## src/rtl/mesi_pkg.sv

```systemverilog
// rtl/mesi_pkg.sv - shared encodings for the MESI cache controller
//
// Purpose: line-state and bus-command encodings, the controller FSM state
// type, and the helper that picks the bus command for a pending miss.
// Ports: none (package).
package mesi_pkg;

    typedef enum logic [1:0] {
        LS_I = 2'b00,
        LS_S = 2'b01,
        LS_E = 2'b10,
        LS_M = 2'b11
    } line_state_t;

    typedef enum logic [1:0] {
        CMD_BUSRD   = 2'b00,
        CMD_BUSRDX  = 2'b01,
        CMD_BUSUPGR = 2'b10,
        CMD_FLUSH   = 2'b11
    } bus_cmd_t;

    typedef enum logic [1:0] {
        ST_IDLE     = 2'b00,
        ST_WAIT_GNT = 2'b01,
        ST_DONE     = 2'b10
    } fsm_state_t;

    // A write only needs an upgrade while the line is still S; if a snoop has
    // invalidated it meanwhile the data must be fetched again with BusRdX.
    function automatic bus_cmd_t miss_cmd(input logic is_wr, input line_state_t st);
        if (!is_wr) begin
            return CMD_BUSRD;
        end
        return (st == LS_S) ? CMD_BUSUPGR : CMD_BUSRDX;
    endfunction

endpackage

```

## src/rtl/mesi_line.sv

```systemverilog
// rtl/mesi_line.sv - next-state logic for one tracked cache line
//
// Purpose: combines this line's processor event (silent E->M upgrade or a
// granted bus transaction) with a foreign snoop into the next line state and
// the snoop responses.
// Ports:
//   i_state       current line state
//   i_pr_upgrade  write hit in E accepted this cycle
//   i_gnt         own bus transaction for this line granted this cycle
//   i_gnt_cmd     command of that transaction
//   i_gnt_shared  another cache holds the line (grant cycle)
//   i_snp         foreign transaction targets this line
//   i_snp_cmd     foreign command
//   o_next        next line state
//   o_flush       dirty data must be supplied
//   o_shared      line is held here
module mesi_line
    import mesi_pkg::*;
(
    input  line_state_t i_state,
    input  logic        i_pr_upgrade,
    input  logic        i_gnt,
    input  bus_cmd_t    i_gnt_cmd,
    input  logic        i_gnt_shared,
    input  logic        i_snp,
    input  bus_cmd_t    i_snp_cmd,
    output line_state_t o_next,
    output logic        o_flush,
    output logic        o_shared
);

    // The controller never raises two of the event inputs together for the
    // same line: a grant masks the snoop, and acceptance is deferred while a
    // snoop hits the requested line.
    always_comb begin
        o_next   = i_state;
        o_flush  = 1'b0;
        o_shared = 1'b0;
        if (i_gnt) begin
            if (i_gnt_cmd == CMD_BUSRD) begin
                o_next = i_gnt_shared ? LS_S : LS_E;
            end else begin
                o_next = LS_M;
            end
        end else if (i_pr_upgrade) begin
            o_next = LS_M;
        end else if (i_snp) begin
            unique case (i_snp_cmd)
                CMD_BUSRD: begin
                    o_shared = (i_state != LS_I);
                    o_flush  = (i_state == LS_M);
                    if (i_state != LS_I) begin
                        o_next = LS_S;
                    end
                end
                CMD_BUSRDX: begin
                    o_flush = (i_state == LS_M);
                    o_next  = LS_I;
                end
                CMD_BUSUPGR: begin
                    if (i_state == LS_S) begin
                        o_next = LS_I;
                    end
                end
                default: begin
                end
            endcase
        end
    end

endmodule

```

## src/rtl/mesi_cache_ctrl.sv

```systemverilog
// rtl/mesi_cache_ctrl.sv - MESI coherence controller for a small line array
//
// Purpose: serves processor read/write requests against NUM_LINES tracked
// lines, issues BusRd/BusRdX/BusUpgr on misses, and answers foreign snoops.
// Ports:
//   clk_i, rst_i                      clock, synchronous active-high reset
//   pr_rd_i, pr_wr_i, pr_addr_i       processor request (held until ready)
//   pr_ready_o, pr_hit_o              completion pulse, 1 = no bus used
//   bus_req_o, bus_gnt_i              bus request / grant
//   bus_cmd_o, bus_addr_o             command and line of own transaction
//   bus_shared_i                      other cache holds the line (grant cycle)
//   snoop_valid_i/cmd_i/addr_i        foreign bus transaction
//   snoop_shared_o, snoop_flush_o     registered snoop response
//   state_o                           line states, line i at [2i+1:2i]
module mesi_cache_ctrl
    import mesi_pkg::*;
#(
    parameter int NUM_LINES = 4,
    parameter int ADDR_W    = $clog2(NUM_LINES)
) (
    input  logic                   clk_i,
    input  logic                   rst_i,
    input  logic                   pr_rd_i,
    input  logic                   pr_wr_i,
    input  logic [ADDR_W-1:0]      pr_addr_i,
    output logic                   pr_ready_o,
    output logic                   pr_hit_o,
    output logic                   bus_req_o,
    input  logic                   bus_gnt_i,
    output logic [1:0]             bus_cmd_o,
    output logic [ADDR_W-1:0]      bus_addr_o,
    input  logic                   bus_shared_i,
    input  logic                   snoop_valid_i,
    input  logic [1:0]             snoop_cmd_i,
    input  logic [ADDR_W-1:0]      snoop_addr_i,
    output logic                   snoop_shared_o,
    output logic                   snoop_flush_o,
    output logic [2*NUM_LINES-1:0] state_o
);

    fsm_state_t        r_fsm;
    fsm_state_t        w_fsm_next;
    logic [ADDR_W-1:0] r_addr;
    logic              r_is_wr;
    logic              r_hit;
    logic              r_snoop_shared;
    logic              r_snoop_flush;

    line_state_t       r_line      [NUM_LINES];
    line_state_t       w_line_next [NUM_LINES];
    logic [NUM_LINES-1:0] w_flush;
    logic [NUM_LINES-1:0] w_shared;

    logic              w_req;
    logic              w_accept;
    logic              w_accept_hit;
    logic              w_upgrade_e;
    logic              w_gnt;
    logic              w_snp_valid;
    line_state_t       w_req_state;
    line_state_t       w_pend_state;
    bus_cmd_t          w_pend_cmd;

    assign w_req        = pr_rd_i | pr_wr_i;
    assign w_req_state  = r_line[pr_addr_i];
    assign w_pend_state = r_line[r_addr];
    assign w_pend_cmd   = miss_cmd(r_is_wr, w_pend_state);
    assign w_gnt        = (r_fsm == ST_WAIT_GNT) && bus_gnt_i;
    // A snoop coinciding with our grant is illegal on the bus; the grant wins.
    assign w_snp_valid  = snoop_valid_i && !w_gnt;
    assign w_upgrade_e  = w_accept_hit && pr_wr_i && (w_req_state == LS_E);

    always_comb begin
        w_fsm_next   = r_fsm;
        w_accept     = 1'b0;
        w_accept_hit = 1'b0;
        unique case (r_fsm)
            ST_IDLE: begin
                // Defer acceptance for one cycle if a snoop is changing the
                // requested line, so the hit decision sees the settled state.
                if (w_req && !(w_snp_valid && (snoop_addr_i == pr_addr_i))) begin
                    w_accept = 1'b1;
                    if (pr_wr_i ? ((w_req_state == LS_E) || (w_req_state == LS_M))
                                : (w_req_state != LS_I)) begin
                        w_accept_hit = 1'b1;
                        w_fsm_next   = ST_DONE;
                    end else begin
                        w_fsm_next   = ST_WAIT_GNT;
                    end
                end
            end
            ST_WAIT_GNT: begin
                if (bus_gnt_i) begin
                    w_fsm_next = ST_DONE;
                end
            end
            ST_DONE: begin
                w_fsm_next = ST_IDLE;
            end
            default: begin
                w_fsm_next = ST_IDLE;
            end
        endcase
    end

    always_ff @(posedge clk_i) begin
        if (rst_i) begin
            r_fsm          <= ST_IDLE;
            r_addr         <= '0;
            r_is_wr        <= 1'b0;
            r_hit          <= 1'b0;
            r_snoop_shared <= 1'b0;
            r_snoop_flush  <= 1'b0;
            for (int i = 0; i < NUM_LINES; i++) begin
                r_line[i] <= LS_I;
            end
        end else begin
            r_fsm          <= w_fsm_next;
            r_snoop_shared <= |w_shared;
            r_snoop_flush  <= |w_flush;
            if (w_accept) begin
                r_addr  <= pr_addr_i;
                r_is_wr <= pr_wr_i;
                r_hit   <= w_accept_hit;
            end
            for (int i = 0; i < NUM_LINES; i++) begin
                r_line[i] <= w_line_next[i];
            end
        end
    end

    for (genvar g = 0; g < NUM_LINES; g++) begin : g_line
        localparam logic [ADDR_W-1:0] LP_IDX = ADDR_W'(g);

        mesi_line u_line (
            .i_state      (r_line[g]),
            .i_pr_upgrade (w_upgrade_e && (pr_addr_i == LP_IDX)),
            .i_gnt        (w_gnt && (r_addr == LP_IDX)),
            .i_gnt_cmd    (w_pend_cmd),
            .i_gnt_shared (bus_shared_i),
            .i_snp        (w_snp_valid && (snoop_addr_i == LP_IDX)),
            .i_snp_cmd    (bus_cmd_t'(snoop_cmd_i)),
            .o_next       (w_line_next[g]),
            .o_flush      (w_flush[g]),
            .o_shared     (w_shared[g])
        );

        assign state_o[2*g+1:2*g] = r_line[g];
    end

    assign pr_ready_o     = (r_fsm == ST_DONE);
    assign pr_hit_o       = (r_fsm == ST_DONE) && r_hit;
    assign bus_req_o      = (r_fsm == ST_WAIT_GNT);
    assign bus_cmd_o      = bus_req_o ? w_pend_cmd : 2'b00;
    assign bus_addr_o     = bus_req_o ? r_addr : '0;
    assign snoop_shared_o = r_snoop_shared;
    assign snoop_flush_o  = r_snoop_flush;

endmodule
```

## config.mk

```make
export PLATFORM = ihp-sg13g2
export DESIGN_NAME = mesi_cache_ctrl
export DESIGN_NICKNAME = d
export VERILOG_FILES = /design/src/rtl/mesi_pkg.sv /design/src/rtl/mesi_line.sv /design/src/rtl/mesi_cache_ctrl.sv
export SDC_FILE = /design/constraint.sdc
export NUM_CORES = 1
export LEC_CHECK = 0
export CAP_MARGIN = 20
export CORE_MARGIN = 35
export CORE_UTILIZATION = 56
export DETAILED_ROUTE_END_ITERATION = 16
export DONT_BUFFER_PORTS = 1
export PLACE_DENSITY = 0.76
export RECOVER_POWER = 25
export SYNTH_ARGS = -nofsm -noshare
export SYNTH_HDL_FRONTEND = slang
export SYNTH_SLANG_ARGS = --single-unit
```

## constraint.sdc

```tcl
create_clock -name clk_i -period 1.1 [get_ports clk_i]
set_input_delay 0.22 -clock clk_i [delete_from_list [all_inputs] [get_ports clk_i]]
set_output_delay 0.22 -clock clk_i [all_outputs]
set_load 0.005 [all_outputs]
```

# Word level (Yosys, flattened, before mapping)
# Memories as Yosys holds them, arrays and structs flattened. A register that Yosys moved wholly into a read port is not among the register bits.
# Cells that the tools add are included.
[op_classes]
n_eq_ne = 27
muxes = 81
n_bitwise = 5
reduce_logical = 37
[ops]
columns = ["cell", "count"]
rows = [
  ["$mux W2", 35],
  ["$mux W1", 41],
  ["$eq A2 B2 Y1 const B", 14],
  ["$pmux W2 S3", 4],
  ["$eq A2 B1 Y1 const B", 10],
  ["$logic_and A1 B1 Y1", 19],
  ["$logic_not A2 Y1", 6],
  ["$reduce_bool A2 Y1", 5],
  ["$reduce_or A4 Y1", 2],
  ["$or A1 B1 Y1", 5],
  ["$pmux W2 S2", 1],
  ["$eq A2 B2 Y1", 1],
  ["$logic_not A1 Y1", 2],
  ["$ne A2 B1 Y1 const B", 1],
  ["$ne A2 B2 Y1 const B", 1],
  ["$reduce_and A2 Y1", 1],
  ["$reduce_or A2 Y1", 1],
  ["$logic_or A1 B1 Y1", 1],
]
[totals]
register_bits = 8
ram_bits = 8
inputBits = 13
output_inout_bits = 17
word_cells = 157
memories = 1
[memory_table]
columns = ["name", "depth", "word_bits", "rd", "rd_ports_with_merged_regs", "wr", "line_no", "text"]
rows = [
  ["r_line", 4, 2, 6, 1, 4, "mesi_cache_ctrl.sv:49", "line_state_t r_line [NUM_LINES];"],
]

# Depth between registers and ports, before layout
# Gate-level depths: netlist of run 1.
[logic_depth]
ltp_word = 15
depth_mapped = 7
ltp_nobuf = 5

# Hierarchy
# From an unflattened synthesis of run 1, not the netlist that was laid out.
[unflattened]
cells_unflattened = 184
hier_area_um2 = 2554.5
[modules_own_cells]
columns = ["module", "n_inst", "cells_each", "area_per_inst_um2", "seq_area_each_um2"]
rows = [
  ["mesi_cache_ctrl", 1, 108, 1836.1, 881.8],
  ["mesi_line", 4, 19, 179.6, 0.0],
]

# Worst setup path before layout of run 1
# No wires, ideal clock.
[synth_path]
kind = "input port to flip-flop"
startpoint = "input pr_addr_i[1]"
endpoint = "register (tool-made name)"
setup_ns = 0.128
arrival_ns = 0.953
required_ns = 0.972
slack_ns = 0.019
cell_stages = 7
n_path_buf = 2
cell_sequence = "buf_8 xnor2_1 and3_2 or4_1 buf_4 mux2_1 nor2b_1"
[synth_lines]
columns = ["item", "line_no", "text"]
rows = [
  ["start: declaration", "mesi_cache_ctrl.sv:25", "input logic [ADDR_W-1:0] pr_addr_i,"],
]

==> reports/qor.csv, run 1 <==
metric,value,unit
Num CTS Buffers,5,
Setup WS pre-CTS,-0.01064,ns
die area,18010,um2
Critical Path Start Type,register,
Crit Path Class,register to register,
part of the power in registers,0.685,
wl on Metal2,2815,um
initial antenna violation count,0,
fin nets,209,
"Primary FF master, synth",dfrbpq_1,
Design Power,1381,uW
Starting Density,0.5977,
vias in the first global route,1163,
max-fanout violation count,0,
Pint,1113,uW
GRT Util Overall,0.04250,
WL Metal3,2480,um
core area,3861,um2
RSZ-0062 raised after global routing,true,
"Max FO, Critical Path",3,
Worst setup EP type,register,
unique cell type count in the Yosys netlist,32,
Synth Register Bits,18,
CP peak stage delay,0.20,ns
first-pass GRT wire length,8236,um
Hold Crit Class,input pin to register,
Vias/cell,6.566,
hpwl dp,4403,um
LEAKAGE,0.08770,uW
DRC viols,0,
Hold Fails Final Rpt,0,
clock root cell,buf_2,
Routed Antenna Nets,0,
number of I/O pins,30,
layout cell share with drive strength beyond 1,0.1327,
CTS sink count,18,
failing checks,negative setup slack,
CP Data Arrival Time,1.19,ns
GRT overflow,0,
synthesized area,2308,um2
DRT Pass-1 Iters,4,
fillers,186,
Area Overhead vs Synth,16.19,%
Pins Over Slew Limit,0,
routability cong.,0.4996,
Crit path max-delay family,simple AND/OR/NAND/NOR gates,
Peak Freq,889.2,MHz
final WL,5685,um
CTS Buffer Depth,2,
Synth Warn #,1,
Switching Share,0.1938,
CTS tree,built,
max cap viols,0,
maximum vdd drop,3522,uV
clk slew on worst S/H paths,0.06,ns
row cnt,16,
Slew headroom,0.9143,
Layout Skew,0.004946,ns
via count,1287,
largest net degree at the start of global routing,16,
Die X,134.2,um
min Tclk post-route,1.125,ns
Metal4 WL,389,um
Final WS setup,-0.02463,ns
Clk pwr share,0.178,
power per cell area,514.9,nW/um2
antenna cell count,0,
Logic pwr share,0.136,
Cells after Synth,151,
Post-CTS Hold Buffers,0,
WHS,0.06873,ns
Die Span Y,134.2,um
H-tree Lvls,2,
number of port buffers,0,
sequence of cells on the critical path,buf_1 -> mux4_1 -> nand2_2 -> nor4_2 -> buf_2 -> a22oi_1 -> a221oi_1,
Critical Path RT,1.16,ns
status,finished with violations,
design area,2682,um2
DR iter-0 viols,69,
placed instance area,2480,um2
DR top layer,Metal4,
period utilization,1.022,
Worst-Margin Slew,0.2148,ns
Synth Area per Inst,15.28,um2
drt wl/cell,29.01,um
Critical-path top delay cell,dfrbpq_2,
TAP cells,0,
NetSw,267.6,uW
Finish-stage setup viols,5,
Clock Latency Late Sink,0.20,ns
register area share after synthesis,0.3821,
CP bufs+invs,2,
## cell usage after synthesis, drive strengths merged, types with 3 or more instances
cell / instances / area (um2)
o21ai: 3 / 27.22
and2: 9 / 81.65
mux2: 6 / 108.9
buf: 6 / 114.3
nand3b: 6 / 76.20
nor2b: 10 / 90.72
inv: 7 / 38.10
a22oi: 3 / 32.55
a21oi: 19 / 172.4
nor3: 7 / 63.50
nand4: 4 / 43.55
and3: 3 / 38.10
a221oi: 4 / 58.06
nor2: 12 / 87.09
nand2: 8 / 61.69
dfrbpq: 18 / 881.8
nand2b: 7 / 63.50
nand3: 7 / 63.50
## worst paths after layout
check / startpoint / end / slack (ns) / cells past startpoint
worst min-delay path: rst_i / r_fsm[0]$_SDFFE_PP0P_ / 0.07 / 1
worst max register to register: r_line[1][1]$_SDFFE_PP0P_ / r_line[1][0]$_SDFFE_PP0P_ / -0.02 / 7
worst max-delay path: r_line[1][1]$_SDFFE_PP0P_ / r_line[1][0]$_SDFFE_PP0P_ / -0.02 / 7
worst min register to register: r_hit$_SDFFE_PP0P_ / r_hit$_SDFFE_PP0P_ / 0.36 / 3
## timing repair
item,4_1_cts,5_1_grt
setup endpoints to repair,6,9
resized for setup,17,6
pin swaps,2,5
setup buffers,3,2
## layout by cell type (no fill, tap or decap), types with 4 or more instances in the layout
master and count:
buf_1 19, tiehi 18, a21oi_1 16, dfrbpq_1 15
nor2_1 11, and2_1 9, nor2b_1 9, inv_1 8
nand2b_1 7, nand2_1 7, nand3_1 7, buf_2 7
nand3b_1 6, mux2_1 6, nor3_1 6, nand4_1 4
a221oi_1 4
## cell type report
class / instances / area [um2] / share of cell area
multi-input combinational: 119 / 1297 / 0.4838
timing repair buffer: 27 / 270.3 / 0.1008
clock inverter: 2 / 10.89 / 0.004060
tie: 18 / 130.6 / 0.04871
clock buffer: 5 / 45.36 / 0.01691
sequential: 18 / 887.2 / 0.3309
inverter: 7 / 39.92 / 0.01488
## power groups by stage
stage          registers [uW]  clock network (uW)  logic [uW]
2_1_floorplan             959                   0         152
3_3_place_gp              956                   0         172
3_5_place_dp              958                   0         174
4_1_cts                   944                 246         180
5_1_grt                   946                 277         206
6_report                  946                 246         188
## worst reg2reg max path, delay by kind of cell (launching register included)
family,cells,stage delay [ns]
AO/OA/AOI/OAI,2,0.20
multiplexers,1,0.17
flip-flops,1,0.20
buffers and inverters,2,0.20
AND/OR/NAND/NOR,2,0.21
## metal layers
metal / vias to the layer above / track usage
Metal3: 66 / 0.06675
Metal4: 0 / 0
Metal5: - / 0
Metal2: 593 / 0.1076
Metal1: 628 / -
## cell families after synthesis
logic type / synth area share
flops: 0.3821
compound gates: 0.1312
simple gates: 0.3247
mux: 0.08019
other cells: 0.003145
buf+inv: 0.06604
xor+xnor: 0.01258
## stage by stage
step | TNS, ns | instances | utilization
after global routing | -0.5243 | 196 | 0.6945
after CTS | -0.06178 | 194 | 0.6837
after floorplan | 0 | 168 | -
after detailed placement | -0.01423 | 184 | 0.6424
after global placement | -0.007908 | 184 | 0.6424
final | -0.08892 | 196 | 0.6945
Power figures use the tool's default switching activity.
==> run 2: changes to the inputs <==
--- a/config.mk
+++ b/config.mk
@@ -7,10 +7,10 @@
 export LEC_CHECK = 0
 export CAP_MARGIN = 20
 export CORE_MARGIN = 35
-export CORE_UTILIZATION = 56
+export CORE_UTILIZATION = 46
 export DETAILED_ROUTE_END_ITERATION = 16
 export DONT_BUFFER_PORTS = 1
-export PLACE_DENSITY = 0.76
+export PLACE_DENSITY = 0.64
 export RECOVER_POWER = 25
 export SYNTH_ARGS = -nofsm -noshare
 export SYNTH_HDL_FRONTEND = slang
==> reports/qor.csv, run 2 (same netlist as run 1, synthesis figures left out) <==
metric,value,unit
TAP cells,0,
Critical Path RT,0.88,ns
final WL,5348,um
CP Data Arrival Time,0.88,ns
layout cell share with drive strength beyond 1,0.1036,
Critical-path top delay cell,dfrbpq_1,
DRC viols,0,
Worst-Margin Slew,0.2036,ns
clock root cell,buf_4,
CP peak stage delay,0.21,ns
CTS sink count,18,
maximum vdd drop,8384,uV
clk slew on worst S/H paths,0.04,ns
Peak Freq,908.8,MHz
Finish-stage setup viols,1,
min Tclk post-route,1.100,ns
Die Span Y,140.8,um
Clock Latency Late Sink,0.19,ns
max cap viols,0,
DR iter-0 viols,63,
Die X,140.8,um
Num CTS Buffers,5,
Layout Skew,0.002704,ns
core area,4534,um2
Crit Path Class,register to output pin,
sequence of cells on the critical path,inv_1 -> nor2_1 -> a21oi_1 -> a21oi_2 -> and3_1,
Slew headroom,0.9188,
largest net degree at the start of global routing,16,
Routed Antenna Nets,0,
RSZ-0062 raised after global routing,true,
power per cell area,557.1,nW/um2
number of I/O pins,30,
"Max FO, Critical Path",3,
Hold Fails Final Rpt,0,
Vias/cell,6.223,
Pins Over Slew Limit,0,
antenna cell count,0,
most frequent cells in the layout,"19 x buf_1, 18 x a21oi_1, 18 x tiehi",
hpwl dp,4393,um
row cnt,17,
period utilization,1.000,
routability cong.,0.5072,
Final WS setup,-0.0003060,ns
via count,1201,
GRT overflow,0,
GRT Util Overall,0.03626,
number of port buffers,0,
Critical Path Start Type,register,
Setup WS pre-CTS,-0.01571,ns
failing checks,negative setup slack,
DRT Pass-1 Iters,4,
vias in the first global route,1199,
"leading cell type in the layout, fill and taps excluded",buf_1,
setup tns final,-0.0003060,ns
drt wl/cell,27.71,um
die area,19830,um2
Hold Crit Class,input pin to register,
LEAKAGE,0.1230,uW
H-tree Lvls,2,
Worst setup EP type,output pin,
initial antenna violation count,0,
Area Overhead vs Synth,14.23,%
status,finished with violations,
fin nets,206,
CP bufs+invs,1,
CTS Buffer Depth,2,
first-pass GRT wire length,7920,um
Starting Density,0.5090,
Crit path max-delay family,simple AND/OR/NAND/NOR gates,
CTS tree,built,
max-fanout violation count,0,
[run 2: cell types whose count changed in the layout (fill, tap and decap cells not counted), sizes merged]
cell / previous run / this run
buf: 32 / 29
[run 2: timing repair]
item	CTS	global route
endpoints found under the setup margin	6	9
gates resized for setup	6	4
pin swaps	5	6
hold buffers	0	0
setup buffers	4	1
[run 2: metal layers]
layer	GRT usage	wire length, um	vias to the layer above
Metal5	0	0	-
Metal4	0	156	0
Metal3	0.06481	2650	38
Metal2	0.08177	2541	544
Metal1	-	-	619
[run 2: cell type report]
cell class | count | area (um2)
inverter | 7 | 38.10
fill | 277 | 1898
sequential | 18 | 883.6
clock inverter | 2 | 10.89
tie | 18 | 130.6
timing repair buffer | 24 | 208.7
multi-input combinational | 119 | 1292
clock buffer | 5 | 72.58
[run 2: through the flow]
step                power [uW]  cells  cell area, um2    util  hold slack [ns]
floorplan                 1111    168            2431       -           0.2758
global placement          1136    181            2480  0.5470           0.2848
detailed placement        1136    181            2480  0.5470           0.2856
CTS                       1473    192            2616  0.5770          0.08033
global route              1528    193            2636  0.5814          0.06741
finish                    1469    193            2636  0.5814          0.07963
[run 2: path summary, 6_finish.rpt]
check,startpoint,endpoint,slack [ns],cells past startpoint
min reg2reg,r_hit$_SDFFE_PP0P_,r_hit$_SDFFE_PP0P_,0.37,3
min,rst_i,r_line[1][1]$_SDFFE_PP0P_,0.08,1
max reg2reg,r_line[0][1]$_SDFFE_PP0P_,r_line[2][0]$_SDFFE_PP0P_,-0.0003,6
max,r_line[3][0]$_SDFFE_PP0P_,bus_cmd_o[1],-0.0003,5
[run 2: power by group]
group / internal, uW / switching, uW
combinational: 95.6 / 97.3
clock: 172 / 156
sequential: 929 / 18.3
total: 1200 / 271
==> run 3: changes to the inputs <==
--- a/config.mk
+++ b/config.mk
@@ -10,7 +10,7 @@
 export CORE_UTILIZATION = 46
 export DETAILED_ROUTE_END_ITERATION = 16
 export DONT_BUFFER_PORTS = 1
-export PLACE_DENSITY = 0.64
+export PLACE_DENSITY = 0.62
 export RECOVER_POWER = 25
 export SYNTH_ARGS = -nofsm -noshare
 export SYNTH_HDL_FRONTEND = slang
==> constraint.sdc (replaced) <==
create_clock -name clk_i -period 1.2 [get_ports clk_i]
set_input_delay 0.24 -clock clk_i [delete_from_list [all_inputs] [get_ports clk_i]]
set_output_delay 0.24 -clock clk_i [all_outputs]
set_load 0.005 [all_outputs]
==> reports/qor.csv, run 3 (same netlist as run 1, synthesis figures left out) <==
metric,value,unit
GRT Util Overall,0.03621,
"leading cell type in the layout, fill and taps excluded",tiehi,
"Max FO, Critical Path",5,
part of the power in registers,0.648,
NetSw,254.6,uW
clock root cell,buf_4,
Hold Fails Final Rpt,0,
Reg-to-Reg Start,r_fsm[1]$_SDFFE_PP0P_,
Worst setup EP type,output pin,
power per cell area,521.5,nW/um2
Logic pwr share,0.122,
maximum vdd drop,3187,uV
hpwl dp,4359,um
CTS Buffer Depth,2,
final WL,5342,um
CTS tree,built,
core area,4534,um2
hold_sp,rst_i,
via count,1158,
Starting Density,0.5090,
CTS sink count,18,
placed instance area,2442,um2
drt wl/cell,28.72,um
setup tns final,0,ns
die area,19830,um2
Crit Path Class,register to output pin,
Critical Path RT,0.96,ns
initial antenna violation count,0,
GRT overflow,0,
fin nets,199,
Hold Crit Class,input pin to register,
Clk pwr share,0.230,
WHS,0.1041,ns
Design Power,1342,uW
max cap viols,0,
fillers,257,
period utilization,0.9352,
DR iter-0 viols,95,
first-pass GRT wire length,7776,um
Slew headroom,0.9101,
CP startpoint,r_line[3][0]$_SDFFE_PP0P_,
Clock Latency Late Sink,0.19,ns
Routed Antenna Nets,0,
LEAKAGE,0.1326,uW
register area,883.6,um2
CP Data Arrival Time,0.88,ns
routability cong.,0.4917,
Critical Path Start Type,register,
status,finished clean,
Area Overhead vs Synth,11.48,%
min Tclk post-route,1.122,ns
multi-input logic area,1292,um2
antenna cell count,0,
Switching Share,0.1898,
max-fanout violation count,0,
Peak Freq,891.0,MHz
Finish-stage setup viols,0,
Pint,1087,uW
Layout Skew,0.004147,ns
Setup WS pre-CTS,0.07376,ns
DRC viols,0,
Die X,140.8,um
Pins Over Slew Limit,0,
number of I/O pins,30,
RSZ-0062 raised after global routing,true,
Final WS setup,0.07771,ns
Vias/cell,6.226,
design area,2573,um2
H-tree Lvls,2,
most frequent cells in the layout,"18 x tiehi, 17 x a21oi_1, 17 x dfrbpq_1",
row cnt,17,
Post-CTS Hold Buffers,0,
Die Span Y,140.8,um
Num CTS Buffers,5,
DRT Pass-1 Iters,4,
layout cell share with drive strength beyond 1,0.09677,
TAP cells,0,
largest net degree at the start of global routing,16,
Worst-Margin Slew,0.2255,ns
clk slew on worst S/H paths,0.04,ns
number of port buffers,0,
vias in the first global route,1150,
-- run 3: cell count changes in the layout (fill, tap and decap cells not counted), sizes merged --
cell / delta
buf: -7
-- run 3: area by class of cell --
class,instances,area share
clock inverters,2,0.004231
repair buffers,17,0.05642
flip-flops and latches,18,0.3434
clock buffers,5,0.02821
multi-input cells,119,0.5021
inverters,7,0.01481
tie cells,18,0.05078
-- run 3: what timing repair did --
item / CTS / global route
setup endpoints to repair: 2 / 4
gates resized for setup: 5 / 5
setup buffers: 0 / 0
pin swaps: 2 / 0
-- run 3: final timing paths --
check / end / slack, ns / cells past startpoint
max: bus_cmd_o[1] / 0.08 / 6
min: r_fsm[0]$_SDFFE_PP0P_ / 0.10 / 1
max reg2reg: r_line[1][0]$_SDFFE_PP0P_ / 0.11 / 7
min reg2reg: r_hit$_SDFFE_PP0P_ / 0.35 / 3
-- run 3: stage by stage --
step	util	cells
after global placement	0.5386	179
after CTS	0.5634	186
after floorplan	-	168
after global routing	0.5674	186
after detailed placement	0.5386	179
final	0.5674	186
-- run 3: layer usage --
metal   vias up  share of wire  routed length, um  global-route usage
Metal3       14           0.47               2531             0.06357
Metal4        0          0.011                 59                   0
Metal5        -              0                  0                   0
Metal2      535           0.51               2750             0.08311
Metal1      609              -                  -                   -
-- run 3: power groups by stage --
| stage | Combinational (uW) | Sequential [uW] | Clock, uW |
|---|---|---|---|
| 2_1_floorplan | 139 | 879 | 0 |
| 3_3_place_gp | 158 | 877 | 0 |
| 3_5_place_dp | 158 | 878 | 0 |
| 4_1_cts | 161 | 869 | 316 |
| 5_1_grt | 178 | 871 | 340 |
| 6_report | 164 | 869 | 308 |
-- run 3: worst max-delay path, stage by stage (launching register included) --
cell,delay (ns)
dfrbpq_2,0.21
buf_8,0.08
inv_1,0.04
nor2_2,0.06
a21oi_2,0.08
a21oi_2,0.08
and3_1,0.14
